==> src/rtl/vga_timing_pkg.sv <==
// rtl/vga_timing_pkg.sv - shared 640x480@60 timing constants and coordinate width
package vga_timing_pkg;

    localparam int COORD_W = 12;

    localparam int DEFAULT_H_DISPLAY = 640;
    localparam int DEFAULT_H_FRONT   = 16;
    localparam int DEFAULT_H_SYNC    = 96;
    localparam int DEFAULT_H_BACK    = 48;
    localparam int DEFAULT_V_DISPLAY = 480;
    localparam int DEFAULT_V_FRONT   = 10;
    localparam int DEFAULT_V_SYNC    = 2;
    localparam int DEFAULT_V_BACK    = 33;
    localparam bit DEFAULT_SYNC_ACTIVE = 1'b0;
    localparam int DEFAULT_SYNC_DELAY  = 1;

    localparam int H_TOTAL = DEFAULT_H_DISPLAY + DEFAULT_H_FRONT + DEFAULT_H_SYNC + DEFAULT_H_BACK;
    localparam int V_TOTAL = DEFAULT_V_DISPLAY + DEFAULT_V_FRONT + DEFAULT_V_SYNC + DEFAULT_V_BACK;

    // True when lo <= x < lo+len.
    function automatic logic in_window(input logic [COORD_W-1:0] x, input int lo, input int len);
        return (int'(x) >= lo) && (int'(x) < lo + len);
    endfunction

endpackage

==> src/rtl/sync_delay_line.sv <==
// rtl/sync_delay_line.sv - DEPTH x 1-bit shift register with synchronous reset value
module sync_delay_line #(
    parameter int DEPTH       = 1,
    parameter bit RESET_VALUE = 1'b1
) (
    input  logic clock,
    input  logic reset,
    input  logic din,
    output logic dout
);

    logic [DEPTH-1:0] stages;

    always_ff @(posedge clock) begin
        if (reset) begin
            stages <= {DEPTH{RESET_VALUE}};
        end else begin
            stages[0] <= din;
            for (int i = 1; i < DEPTH; i++) begin
                stages[i] <= stages[i-1];
            end
        end
    end

    assign dout = stages[DEPTH-1];

endmodule

==> src/rtl/vga_dtg.sv <==
// rtl/vga_dtg.sv - VGA display timing generator: counters, decode and delayed syncs
module vga_dtg
    import vga_timing_pkg::*;
#(
    parameter int H_DISPLAY   = DEFAULT_H_DISPLAY,
    parameter int H_FRONT     = DEFAULT_H_FRONT,
    parameter int H_SYNC      = DEFAULT_H_SYNC,
    parameter int H_BACK      = DEFAULT_H_BACK,
    parameter int V_DISPLAY   = DEFAULT_V_DISPLAY,
    parameter int V_FRONT     = DEFAULT_V_FRONT,
    parameter int V_SYNC      = DEFAULT_V_SYNC,
    parameter int V_BACK      = DEFAULT_V_BACK,
    parameter bit SYNC_ACTIVE = DEFAULT_SYNC_ACTIVE,
    parameter int SYNC_DELAY  = DEFAULT_SYNC_DELAY
) (
    input  logic               clock,
    input  logic               reset,
    output logic [COORD_W-1:0] pixel_column,
    output logic [COORD_W-1:0] pixel_row,
    output logic               video_on,
    output logic               horiz_sync,
    output logic               vert_sync,
    output logic               frame_start
);

    localparam int LINE_LEN  = H_DISPLAY + H_FRONT + H_SYNC + H_BACK;
    localparam int FRAME_LEN = V_DISPLAY + V_FRONT + V_SYNC + V_BACK;

    logic [COORD_W-1:0] h, v, h_next, v_next;
    logic video_next, frame_next, hsync_next, vsync_next;

    always_comb begin
        h_next = h + COORD_W'(1);
        v_next = v;
        if (h == COORD_W'(LINE_LEN - 1)) begin
            h_next = '0;
            v_next = (v == COORD_W'(FRAME_LEN - 1)) ? '0 : v + COORD_W'(1);
        end
    end

    // Decode the count being loaded so every registered output lines up with it.
    always_comb begin
        video_next = (h_next < COORD_W'(H_DISPLAY)) && (v_next < COORD_W'(V_DISPLAY));
        frame_next = (h_next == '0) && (v_next == '0);
        hsync_next = in_window(h_next, H_DISPLAY + H_FRONT, H_SYNC) ? SYNC_ACTIVE : ~SYNC_ACTIVE;
        vsync_next = in_window(v_next, V_DISPLAY + V_FRONT, V_SYNC) ? SYNC_ACTIVE : ~SYNC_ACTIVE;
    end

    always_ff @(posedge clock) begin
        if (reset) begin
            h           <= COORD_W'(LINE_LEN - 1);
            v           <= COORD_W'(FRAME_LEN - 1);
            video_on    <= 1'b0;
            frame_start <= 1'b0;
        end else begin
            h           <= h_next;
            v           <= v_next;
            video_on    <= video_next;
            frame_start <= frame_next;
        end
    end

    assign pixel_column = h;
    assign pixel_row    = v;

    // First stage is the sync output register itself; the rest are the extra delay.
    sync_delay_line #(
        .DEPTH       (SYNC_DELAY + 1),
        .RESET_VALUE (~SYNC_ACTIVE)
    ) u_hsync_delay (
        .clock (clock),
        .reset (reset),
        .din   (hsync_next),
        .dout  (horiz_sync)
    );

    sync_delay_line #(
        .DEPTH       (SYNC_DELAY + 1),
        .RESET_VALUE (~SYNC_ACTIVE)
    ) u_vsync_delay (
        .clock (clock),
        .reset (reset),
        .din   (vsync_next),
        .dout  (vert_sync)
    );

endmodule

==> config.mk <==
export PLATFORM = ihp-sg13g2
export DESIGN_NAME = vga_dtg
export DESIGN_NICKNAME = d
export VERILOG_FILES = /design/src/rtl/vga_timing_pkg.sv /design/src/rtl/sync_delay_line.sv /design/src/rtl/vga_dtg.sv
export SDC_FILE = /design/constraint.sdc
export NUM_CORES = 1
export LEC_CHECK = 0
export ABC_AREA = 1
export BUFFER_PORTS_ARGS = -buffer_cell sg13g2_buf_4
export CAP_MARGIN = 20
export CORE_ASPECT_RATIO = 1.25
export CORE_UTILIZATION = 45
export DETAILED_ROUTE_END_ITERATION = 6
export GPL_ROUTABILITY_DRIVEN = 0
export HOLD_SLACK_MARGIN = 0.15
export PLACE_DENSITY = 0.65
export SYNTH_ARGS = -nofsm -noshare
export SYNTH_HDL_FRONTEND = slang
export SYNTH_SLANG_ARGS = --single-unit
==> constraint.sdc <==
create_clock -name clock -period 2.2 [get_ports clock]
set_input_delay 0.44 -clock clock [delete_from_list [all_inputs] [get_ports clock]]
set_output_delay 0.44 -clock clock [all_outputs]
set_load 0.005 [all_outputs]
# Word level (Yosys, flattened, before mapping)
# Index checks and enable logic that the tools add are counted.
# op_classes
n_addsub	2
magnitude_cmp	6
eq_ne	2
n_mux	5
reduce_logical	6
# op_table
op	count
two-way mux 12 bit	3
adder 12 x 1 -> 12 bit (second input constant)	2
== test 12 x 10 -> 1 bit (second input constant)	2
zero test 12 bit	2
< comparator 12 x 10 -> 1 bit (second input constant)	2
< comparator 12 x 9 -> 1 bit (second input constant)	2
>= comparator 12 x 10 -> 1 bit (second input constant)	1
>= comparator 12 x 9 -> 1 bit (second input constant)	1
logical AND 1 bit	4
two-way mux 1 bit	2
# word_totals
ff_bits	30
in_bits	2
out_inout_bits	28
word_cells	27

# Longest topological paths before layout
# Gate-level depths: netlist of run 1.
# logic_depth
ltp_word	6
ltp_mapped	14
depth_no_buf	14

# Cells and area by module
# A second synthesis of run 1 with hierarchy kept.
# unflattened
cells_unflattened	205
hier_area_um2	2957.5
# by_module_without_submodules
mod	n_inst	cells_each	area_per_inst_um2	seq_area_each_um2
vga_dtg	1	189	2652.7	1273.7
sync_delay_line	2	8	152.4	98.0

# Least setup slack after synthesis of run 1
# No wires, ideal clock.
# synth_path
path_kind	register to register
start	register h[0], in the netlist pixel_column[0]
end	register frame_start
setup_ps	122
t_arrival_ps	1397
path_slack_ps	681
path_stages_with_launch	9
n_path_buf	0
period_less_slack_ps	1519
path_cell_list	dfrbpq_1 -> nand2_2 -> nor3_2 -> nand4_1 -> nor3_2 -> nand4_1 -> xnor2_1 -> nor2_2 -> nor2b_1
# synth_via
elab_chain_cells	4
# synth_rtl
item	line	rtl
from (decl)	vga_dtg.sv:29	logic [COORD_W-1:0] h, v, h_next, v_next;
from (signal assigned)	vga_dtg.sv:51	h <= COORD_W'(LINE_LEN - 1);
from (signal assigned)	vga_dtg.sv:56	h <= h_next;
adder 12 x 1 -> 12 bit / == test 12 x 10 -> 1 bit (equally long branches)	vga_dtg.sv:33, vga_dtg.sv:35	
two-way mux 12 bit	vga_dtg.sv:35	if (h == COORD_W'(LINE_LEN - 1)) begin
zero test 12 bit	vga_dtg.sv:44	frame_next = (h_next == '0) && (v_next == '0);
logical AND 1 bit (*)	vga_dtg.sv:44	
to (signal assigned)	vga_dtg.sv:59	frame_start <= frame_next;
to (decl)	vga_dtg.sv:23	output logic frame_start
# Every way passes the cells marked *; elsewhere a longest branch is shown, timed or not.
# A chain may end at the register's enable or synchronous reset.

# Worst setup path in the final report of run 1
# layout_path
start	register h[8], in the netlist pixel_column[8]
end	register video_on
# layout_via
elab_chain_cells	4
# layout_rtl
item	line	rtl
adder 12 x 1 -> 12 bit / == test 12 x 10 -> 1 bit (equally long branches)	vga_dtg.sv:33, vga_dtg.sv:35	
two-way mux 12 bit	vga_dtg.sv:35	
< comparator 12 x 10 -> 1 bit / < comparator 12 x 9 -> 1 bit (equally long branches)	vga_dtg.sv:43	video_next = (h_next < COORD_W'(H_DISPLAY)) && (v_next < COORD_W'(V_DISPLAY));
logical AND 1 bit (*)	vga_dtg.sv:43	
to (signal assigned)	vga_dtg.sv:58	video_on <= video_next;
to (decl)	vga_dtg.sv:20	output logic video_on,
# Marked as above.

==> impl_metrics.json, run 1 <==
{
  "synthCells": 196,
  "path_buf_inv": 1,
  "drv_fanout": 0,
  "vias": 1279,
  "grt_usage_pct": 5.94,
  "die_w_um": 106,
  "start_util_pct": 46.1,
  "drive_gt1_share_pct": 15.7,
  "r2r_slack_ps": 370,
  "yosysWarningCount": 1,
  "ys_ff_latch": 30,
  "postRouteAntennaNets": 0,
  "root_buffer": "buf_4",
  "dieArea_sq_um": 13100,
  "yosys_most_used_dff": "dfrbpq_1",
  "syn_to_final_growth_pct": 27.9,
  "tightest_slew_ps": 277,
  "core-area_sq_um": 6130,
  "die_height_um": 124,
  "status": "complete, no violations",
  "avgRoutedWirePerCell_um": 18.5,
  "slowest_delay_ps": 280,
  "syn_avg_cell_area_sq_um": 14.4,
  "grt_max_degree": 9,
  "dp_cells": 256,
  "power.density_nw_per_um2": 372,
  "min_period_ps": 1830,
  "fmaxAchievable_mhz": 546,
  "p_leak_nw": 168,
  "finalSetupViolCount": 0,
  "clk_pin_slew_ps": 40,
  "netlist-cell-type-count": 21,
  "worstPathArrival_ps": 1920,
  "finalSetupTns_ps": 0,
  "cts_buffers": 9,
  "wirelength_mm": 4.95,
  "worstPathRequired_ps": 2290,
  "synth_top_cell_area_share_pct": 52.0,
  "dp_hpwl_mm": 4.00,
  "grt_pass1_wl_mm": 8.24,
  "drv_slew": 0,
  "layout.nets": 269,
  "hold_class": "register to register",
  "ff_latch_area_sq_um": 1470,
  "synth_most_common_cell": "nand2_1",
  "cts_sinks": 30,
  "multi_input_area_sq_um": 1210,
  "r2r_start": "pixel_column[8]$_SDFF_PP1_",
  "post-cts-setup-buffer-count": 0,
  "whs_endpoint": "u_hsync_delay.stages[1]$_SDFF_PP1_",
  "hold_depth": 1,
  "r2r_end": "video_on$_SDFF_PP0_",
  "rows": 23,
  "cts_tree": "done",
  "cap_violations": 0,
  "dr.pass1.iters": 4,
  "grt_setup_unrepaired": "no",
  "clk_latency_ps": 220,
  "slowest_stage": "nor3_2",
  "htreeDepth": 3,
  "ir_drop_v": 0.00420,
  "final_cells": 267,
  "crit_family": "simple AND/OR/NAND/NOR gates",
  "grt_pass1_vias": 1365,
  "taps": 0,
  "critPathMaxFanout": 8,
  "yosys.area.top_type": "dfrbpq_1",
  "netlist_area_sq_um": 2830,
  "n_antenna_cell": 0,
  "drc": 0,
  "end_kind": "register",
  "overflow": 0,
  "hold_viol": 0,
  "r2r.worst_path.cells": 10,
  "fin_crit_sh_pct": 83.3,
  "clock_skew_ps": 4.06,
  "drtIter0Drc": 54,
  "ctsResizeCount": 0,
  "worst-setup-path-type": "register to register",
  "ys_seq_area_share_pct": 52.0,
  "port_buffers": 29,
  "synth_common_cells": "nand2_1, nor2_1, dfrbpq_1, inv_1, nand3_1",
  "synth.area.top_cells": "dfrbpq_1, nand2_1, nor2_1, nand3_1, inv_1",
  "worstHoldStart": "u_hsync_delay.stages[0]$_SDFF_PP1_",
  "num_io_pins": 30,
  "nFillCells": 377,
  "antenna_found_initial": 0,
  "hold_buffers": 0,
  "critPathLaunchType": "register",
  "clk_path_buf_depth": 2,
  "max-slew-margin-rel_pct": 89.0,
  "placed_area_sq_um": 3470,
  "finalInstanceArea_sq_um": 3610,
  "viasPerCell": 4.79,
  "path_cells": "inv_1 > nor2_1 > nand2_1 > nor2_1 > nand4_1 > nor3_2 > nand4_1 > xnor2_1 > nor2_2 > nor2b_1"
}
-- worst max path at each step --
stage                                   endpoint  slack (ps)                  startpoint  cells after the start
after floorplan           frame_start$_SDFF_PP0_         680  pixel_column[0]$_SDFF_PP1_                      8
after CTS                    video_on$_SDFF_PP0_         330  pixel_column[8]$_SDFF_PP1_                     10
after global routing         video_on$_SDFF_PP0_         100  pixel_column[9]$_SDFF_PP1_                     10
after detailed placement     video_on$_SDFF_PP0_         370  pixel_column[8]$_SDFF_PP1_                     10
final                        video_on$_SDFF_PP0_         370  pixel_column[8]$_SDFF_PP1_                     10
after global placement       video_on$_SDFF_PP0_         380  pixel_column[8]$_SDFF_PP1_                     10
-- registers in the layout, summed over array words and instances, names as in the netlist --
signal / flops
frame_start: 1
pixel_column: 12
pixel_row: 12
u_hsync_delay.stages: 2
u_vsync_delay.stages: 2
video_on: 1
-- worst reg2reg max path, stage delays in order, from the launching register on --
cell and delay [ps]:
dfrbpq_1 220, inv_1 70, nor2_1 60, nand2_1 60, nor2_1 150, nand4_1 260, nor3_2 280, nand4_1 240
xnor2_1 170, nor2_2 90, nor2b_1 110
-- metal layers --
metal / up-vias / wire length, um / global-route usage, %
Metal5: - / 0 / 0
Metal2: 519 / 2990 / 15.7
Metal1: 750 / - / -
Metal4: 0 / 56 / 0
Metal3: 10 / 1900 / 8.73
-- area by class of cell --
| class | instances | share of cell area (%) |
|---|---|---|
| inverters | 22 | 3.31 |
| clock inverters | 2 | 0.301 |
| tie cells | 30 | 6.03 |
| flip-flops and latches | 30 | 40.7 |
| multi-input cells | 141 | 33.6 |
| repair buffers | 33 | 12.5 |
| clock buffers | 9 | 3.62 |
-- cells in the final DEF (no fill, tap or decap) --
cell type and instances:
nand4_1 4, buf_1 4, nor2_1 32, o21ai_1 3, nand2b_1 6, and3_1 1
nor3_1 6, nand2_1 51, nand3_1 14, nor3_2 2, nand2_2 1, nand3b_1 2
nor2_2 1, dfrbpq_1 30, and2_1 2, buf_4 38, inv_1 24, xnor2_1 8
tiehi 30, a21oi_1 3, xor2_1 1, nor2b_1 4
-- report_power, final --
part	switching (mW)	internal, mW	total, mW
Clock	0.128	0.152	0.280
Combinational	0.141	0.122	0.263
Sequential	0.0290	0.774	0.803
Total	0.297	1.05	1.35
-- cell families after synthesis --
| logic type | Yosys count | share of synthesized area [%] |
|---|---|---|
| buffers and inverters | 24 | 4.75 |
| xor gates and xnor gates | 9 | 4.62 |
| DFF | 30 | 52.0 |
| other | 1 | 0.257 |
| AOI/OAI and AO/OA | 6 | 1.93 |
| and+or+nand+nor | 126 | 36.4 |
-- metrics by stage --
step	power [mW]	setup slack (ps)	hold WS (ps)	utilization [%]
after floorplan	0.970	681	253	-
after global placement	1.08	382	256	56.6
after detailed placement	1.08	366	256	56.6
after CTS	1.36	332	269	58.9
final	1.35	368	268	58.9
after global routing	1.42	102	273	58.9
No activity file was read; power rests on OpenSTA's default activity.
==> run 2: changes to the inputs <==
==> constraint.sdc (replaced) <==
create_clock -name clock -period 1.85 [get_ports clock]
set_input_delay 0.37 -clock clock [delete_from_list [all_inputs] [get_ports clock]]
set_output_delay 0.37 -clock clock [all_outputs]
set_load 0.005 [all_outputs]
==> run 2 against run 1 <==
First-iteration DRC count is 31% higher. Worst hold slack got worse by 3.2 ps. Flip-flop and latch count unchanged. Total power is 19% higher. Setup slack worse by 120 ps. Count of clock-buffer cells in the layout stayed put. Core utilization rose by 0.30 points. Clock power grew 19%. Sequential power is 19% higher.
==> impl_metrics.json, run 2 (same netlist as run 1, synthesis figures left out) <==
{
  "status": "complete, no violations",
  "worst-setup-path-type": "register to register",
  "crit_family": "simple AND/OR/NAND/NOR gates",
  "num_io_pins": 30,
  "cts_tree": "done",
  "drv_slew": 0,
  "path_cells": "inv_1 > nor2_1 > nand2_1 > nor2_1 > nand4_1 > nor3_2 > nand4_1 > nand2_1 > nand2_1 > nor2_2 > nor2b_1",
  "finalSetupTns_ps": 0,
  "drc": 0,
  "antenna_found_initial": 0,
  "n_antenna_cell": 0,
  "pre_cts_slack_ps": 185,
  "top_layer": "Metal4",
  "syn_to_final_growth_pct": 28.5,
  "cts_sinks": 30,
  "cap_violations": 0,
  "root_buffer": "buf_4",
  "die_height_um": 124,
  "rows": 23,
  "hold_class": "register to register",
  "layout.nets": 271,
  "hold_viol": 0,
  "cts_buffers": 9,
  "fmaxAchievable_mhz": 626,
  "critPathMaxFanout": 6,
  "vias": 1372,
  "htreeDepth": 3,
  "dp_hpwl_mm": 4.12,
  "clk_pin_slew_ps": 40,
  "hold_depth": 1,
  "p_sw_share_pct": 22.1,
  "worstHoldStart": "u_vsync_delay.stages[0]$_SDFF_PP1_",
  "clk_latency_ps": 220,
  "grt_pass1_wl_mm": 8.47,
  "grt_pass1_vias": 1407,
  "r2r_start": "pixel_column[4]$_SDFF_PP1_",
  "path_common_cell": "nand2_1",
  "power.switching_uw": 354,
  "port_buffers": 29,
  "finalSetupViolCount": 0,
  "p_leak_nw": 171,
  "whs_endpoint": "u_vsync_delay.stages[1]$_SDFF_PP1_",
  "slowest_delay_ps": 210,
  "worstPathArrival_ps": 1700,
  "clock_skew_ps": 4.43,
  "worst_slack_ps": 253,
  "p_clk_share_pct": 20.9,
  "postRouteAntennaNets": 0,
  "r2r_slack_ps": 250,
  "power.density_nw_per_um2": 441,
  "dieArea_sq_um": 13100,
  "worstPathRequired_ps": 1950,
  "ir_drop_v": 0.00496,
  "drv_fanout": 0,
  "pwr-share-comb_pct": 19.6,
  "dr.pass1.iters": 4,
  "drive_gt1_share_pct": 16.0,
  "wl_metal3_mm": 1.97,
  "max-slew-margin-rel_pct": 92.2,
  "viasPerCell": 5.10,
  "p_int_mw": 1.25,
  "wirelength_mm": 5.08,
  "wl_metal2_mm": 2.92,
  "taps": 0,
  "grt_max_degree": 9,
  "slowest_stage": "dfrbpq_1",
  "drtIter0Drc": 71,
  "min_period_ps": 1600,
  "seqPwrFrac_pct": 59.5,
  "hold_buffers": 0,
  "final_common_cell": "nand2_1",
  "grt_setup_unrepaired": "no",
  "wl_metal4_um": 195,
  "final_cell_mix": "nand2_1, buf_4, nor2_1",
  "clk_path_buf_depth": 2,
  "critPathLaunchType": "register",
  "avgRoutedWirePerCell_um": 18.9,
  "path_buf_inv": 1,
  "overflow": 0,
  "core-area_sq_um": 6130,
  "die_w_um": 106,
  "r2r.worst_path.cells": 11,
  "grt_usage_pct": 6.09,
  "start_util_pct": 46.1,
  "post-cts-setup-buffer-count": 0,
  "r2r_end": "frame_start$_SDFF_PP0_",
  "fin_crit_sh_pct": 86.3,
  "tightest_slew_ps": 196,
  "end_kind": "register"
}
==> run 2: what timing repair did <==
action / CTS / global route
endpoints found under the hold margin: 0 / 0
gates resized for setup: 0 / 1
setup endpoints to repair: 0 / 1
==> run 2: layer usage <==
| metal | GRT usage (%) | up-vias |
|---|---|---|
| Metal2 | 16.5 | 582 |
| Metal3 | 8.53 | 37 |
| Metal4 | 0.179 | 0 |
| Metal1 | - | 753 |
| Metal5 | 0 | - |
==> run 2: metrics by stage <==
step           area (sq um)  power [mW]  hold slack, ps  cells  util [%]
2_1_floorplan          3040        1.15             253    225         -
3_3_place_gp           3490        1.27             255    258      56.8
3_5_place_dp           3490        1.28             255    258      56.8
4_1_cts                3630        1.61             265    269      59.1
5_1_grt                3630        1.69             281    269      59.2
6_report               3630        1.60             265    269      59.2
==> run 2: layout make-up <==
class | count | area, sq um
Fill cell | 361 | 2500
Timing Repair Buffer | 35 | 464
Sequential cell | 30 | 1470
Clock inverter | 2 | 10.9
Clock buffer | 9 | 131
Tie cell | 30 | 218
Inverter | 22 | 120
Multi-Input combinational cell | 141 | 1220
==> run 2: worst max-delay path by stage <==
stage | startpoint | endpoint | slack, ps | depth (start not counted)
2_1_floorplan | pixel_column[0]$_SDFF_PP1_ | frame_start$_SDFF_PP0_ | 330 | 8
3_3_place_gp | pixel_column[0]$_SDFF_PP1_ | frame_start$_SDFF_PP0_ | 200 | 13
3_5_place_dp | pixel_column[0]$_SDFF_PP1_ | frame_start$_SDFF_PP0_ | 190 | 13
4_1_cts | pixel_column[0]$_SDFF_PP1_ | frame_start$_SDFF_PP0_ | 180 | 13
5_1_grt | pixel_column[0]$_SDFF_PP1_ | frame_start$_SDFF_PP0_ | 30 | 13
6_report | pixel_column[4]$_SDFF_PP1_ | frame_start$_SDFF_PP0_ | 250 | 11
==> run 2: power by group through the flow <==
stage               sequential, mW  combinational, mW  clock (mW)
floorplan                    0.956              0.198           0
global placement             0.962              0.313           0
detailed placement           0.962              0.313           0
CTS                          0.953              0.314       0.348
global route                 0.959              0.360       0.372
finish                       0.953              0.314       0.334
==> run 3: changes to the inputs <==
--- a/config.mk
+++ b/config.mk
@@ -6,14 +6,14 @@
 export NUM_CORES = 1
 export LEC_CHECK = 0
 export ABC_AREA = 1
-export BUFFER_PORTS_ARGS = -buffer_cell sg13g2_buf_4
 export CAP_MARGIN = 20
 export CORE_ASPECT_RATIO = 1.25
 export CORE_UTILIZATION = 45
 export DETAILED_ROUTE_END_ITERATION = 6
+export DONT_BUFFER_PORTS = 1
 export GPL_ROUTABILITY_DRIVEN = 0
 export HOLD_SLACK_MARGIN = 0.15
-export PLACE_DENSITY = 0.65
+export PLACE_DENSITY = 0.59
 export SYNTH_ARGS = -nofsm -noshare
 export SYNTH_HDL_FRONTEND = slang
 export SYNTH_SLANG_ARGS = --single-unit
==> run 3 against run 2 <==
Clock skew increased by 1.0 ps. Combinational power is 21% lower. Total power is 3.8% lower. Critical endpoint unchanged. Largest cell class unchanged.
==> impl_metrics.json, run 3 (same netlist as run 1, synthesis figures left out) <==
{
  "status": "complete, no violations",
  "cts_buffers": 9,
  "power.density_nw_per_um2": 479,
  "pwr-share-comb_pct": 16.2,
  "clk_pin_slew_ps": 40,
  "p_leak_nw": 189,
  "min_period_ps": 1620,
  "rows": 23,
  "hold_class": "input pin to register",
  "overflow": 0,
  "slowest_delay_ps": 230,
  "drv_fanout": 0,
  "dieArea_sq_um": 13100,
  "fin_crit_sh_pct": 87.5,
  "grt_usage_pct": 5.64,
  "p_int_mw": 1.20,
  "grt_pass1_vias": 1261,
  "clock_skew_ps": 5.45,
  "cts_tree": "done",
  "grt_setup_unrepaired": "no",
  "final_common_cell": "nand2_1",
  "ff_latch_area_sq_um": 1470,
  "worst-setup-path-type": "register to register",
  "worstPathRequired_ps": 1950,
  "drc": 0,
  "final_cell_mix": "nand2_1, nor2_1, dfrbpq_1, tiehi, inv_1",
  "final_cells": 241,
  "hold_viol": 0,
  "cts_sinks": 30,
  "avgRoutedWirePerCell_um": 20.1,
  "critPathLaunchType": "register",
  "root_buffer": "buf_4",
  "path_cells": "inv_1 > nor2_1 > nand2_1 > nor2_2 > nand4_1 > buf_2 > nor3_2 > buf_1 > nor2_1 > nor3_1 > nand2_1 > nor2_1 > nand3_1 > nor2b_1",
  "multi_input_area_sq_um": 1220,
  "viasPerCell": 5.29,
  "wirelength_mm": 4.85,
  "dr.pass1.iters": 4,
  "layout.nets": 243,
  "p_sw_share_pct": 22.3,
  "dp_hpwl_mm": 3.81,
  "clk_path_buf_depth": 2,
  "worstPathArrival_ps": 1720,
  "drive_gt1_share_pct": 6.22,
  "n_antenna_cell": 0,
  "finalSetupTns_ps": 0,
  "num_io_pins": 30,
  "tightest_slew_ps": 170,
  "slowest_stage": "dfrbpq_1",
  "die_w_um": 106,
  "dp_cells": 227,
  "path_buf_inv": 3,
  "die_height_um": 124,
  "end_kind": "register",
  "seqPwrFrac_pct": 62.4,
  "cap_violations": 0,
  "clk_latency_ps": 220,
  "critPathMaxFanout": 6,
  "finalSetupViolCount": 0,
  "grt_pass1_wl_mm": 7.75,
  "vias": 1275,
  "start_util_pct": 46.1,
  "crit_family": "simple AND/OR/NAND/NOR gates",
  "drtIter0Drc": 81,
  "final_core_util_pct": 52.5,
  "ir_drop_v": 0.00413,
  "port_buffers": 0,
  "postRouteAntennaNets": 0,
  "drv_slew": 0,
  "htreeDepth": 3,
  "core-area_sq_um": 6130,
  "power.switching_uw": 344,
  "fmaxAchievable_mhz": 618,
  "antenna_found_initial": 0,
  "p_clk_share_pct": 21.5,
  "grt_max_degree": 14,
  "taps": 0,
  "path_common_cell": "nor2_1",
  "syn_to_final_growth_pct": 13.9,
  "max-slew-margin-rel_pct": 93.2,
  "nFillCells": 375
}
==> run 3: cell types whose count changed in the layout (fill, tap and decap cells not counted) <==
| cell | before | now |
|---|---|---|
| buf_4 | 38 | 9 |
| nor2_1 | 32 | 31 |
| nand2_1 | 50 | 51 |
| buf_2 | 0 | 1 |
| nand2_2 | 2 | 1 |
| nor2_2 | 1 | 2 |
==> run 3: worst paths after layout <==
path / from / endpoint / slack (ps) / cells after the start
max: pixel_column[4]$_SDFF_PP1_ / frame_start$_SDFF_PP0_ / 230 / 14
min: reset / pixel_column[6]$_SDFF_PP0_ / 200 / 1
max reg2reg: pixel_column[4]$_SDFF_PP1_ / frame_start$_SDFF_PP0_ / 230 / 14
min reg2reg: u_vsync_delay.stages[0]$_SDFF_PP1_ / u_vsync_delay.stages[1]$_SDFF_PP1_ / 270 / 1
==> run 3: per-layer routing <==
layer   up-vias  global-route usage (%)  wire length [um]
Metal1      698                       -                 -
Metal5        -                       0                 0
Metal2      555                    14.8              2740
Metal4        0                       0               109
Metal3       22                    8.44              2000
==> run 3: cell type report <==
class,count,share of cell area (%)
inverters,22,3.72
tie cells,30,6.76
clock inverters,2,0.338
repair buffers,7,1.63
clock buffers,9,4.06
multi-input cells,141,37.8
flip-flops and latches,30,45.7
==> run 3: repair_timing <==
item	4_1_cts	5_1_grt
endpoints found under the setup margin	0	4
setup buffers	0	3
resized for setup	0	1
hold buffers	0	0
==> run 3: metrics by stage <==
| step | hold WS [ps] | total power [mW] | setup WS (ps) | instance area (sq um) |
|---|---|---|---|---|
| after floorplan | 253 | 1.15 | 331 | 3040 |
| after global placement | 255 | 1.22 | 172 | 3050 |
| after detailed placement | 264 | 1.21 | 170 | 3050 |
| after CTS | 197 | 1.55 | 143 | 3190 |
| after global routing | 178 | 1.63 | 2.26 | 3220 |
| final | 204 | 1.54 | 231 | 3220 |
==> run 3: power by group through the flow <==
stage                     combinational [mW]  clock (mW)  sequential, mW
after floorplan                        0.198           0           0.956
after global placement                 0.244           0           0.972
after detailed placement               0.240           0           0.973
after CTS                              0.244       0.346           0.964
after global routing                   0.287       0.375           0.968
final                                  0.249       0.331           0.961
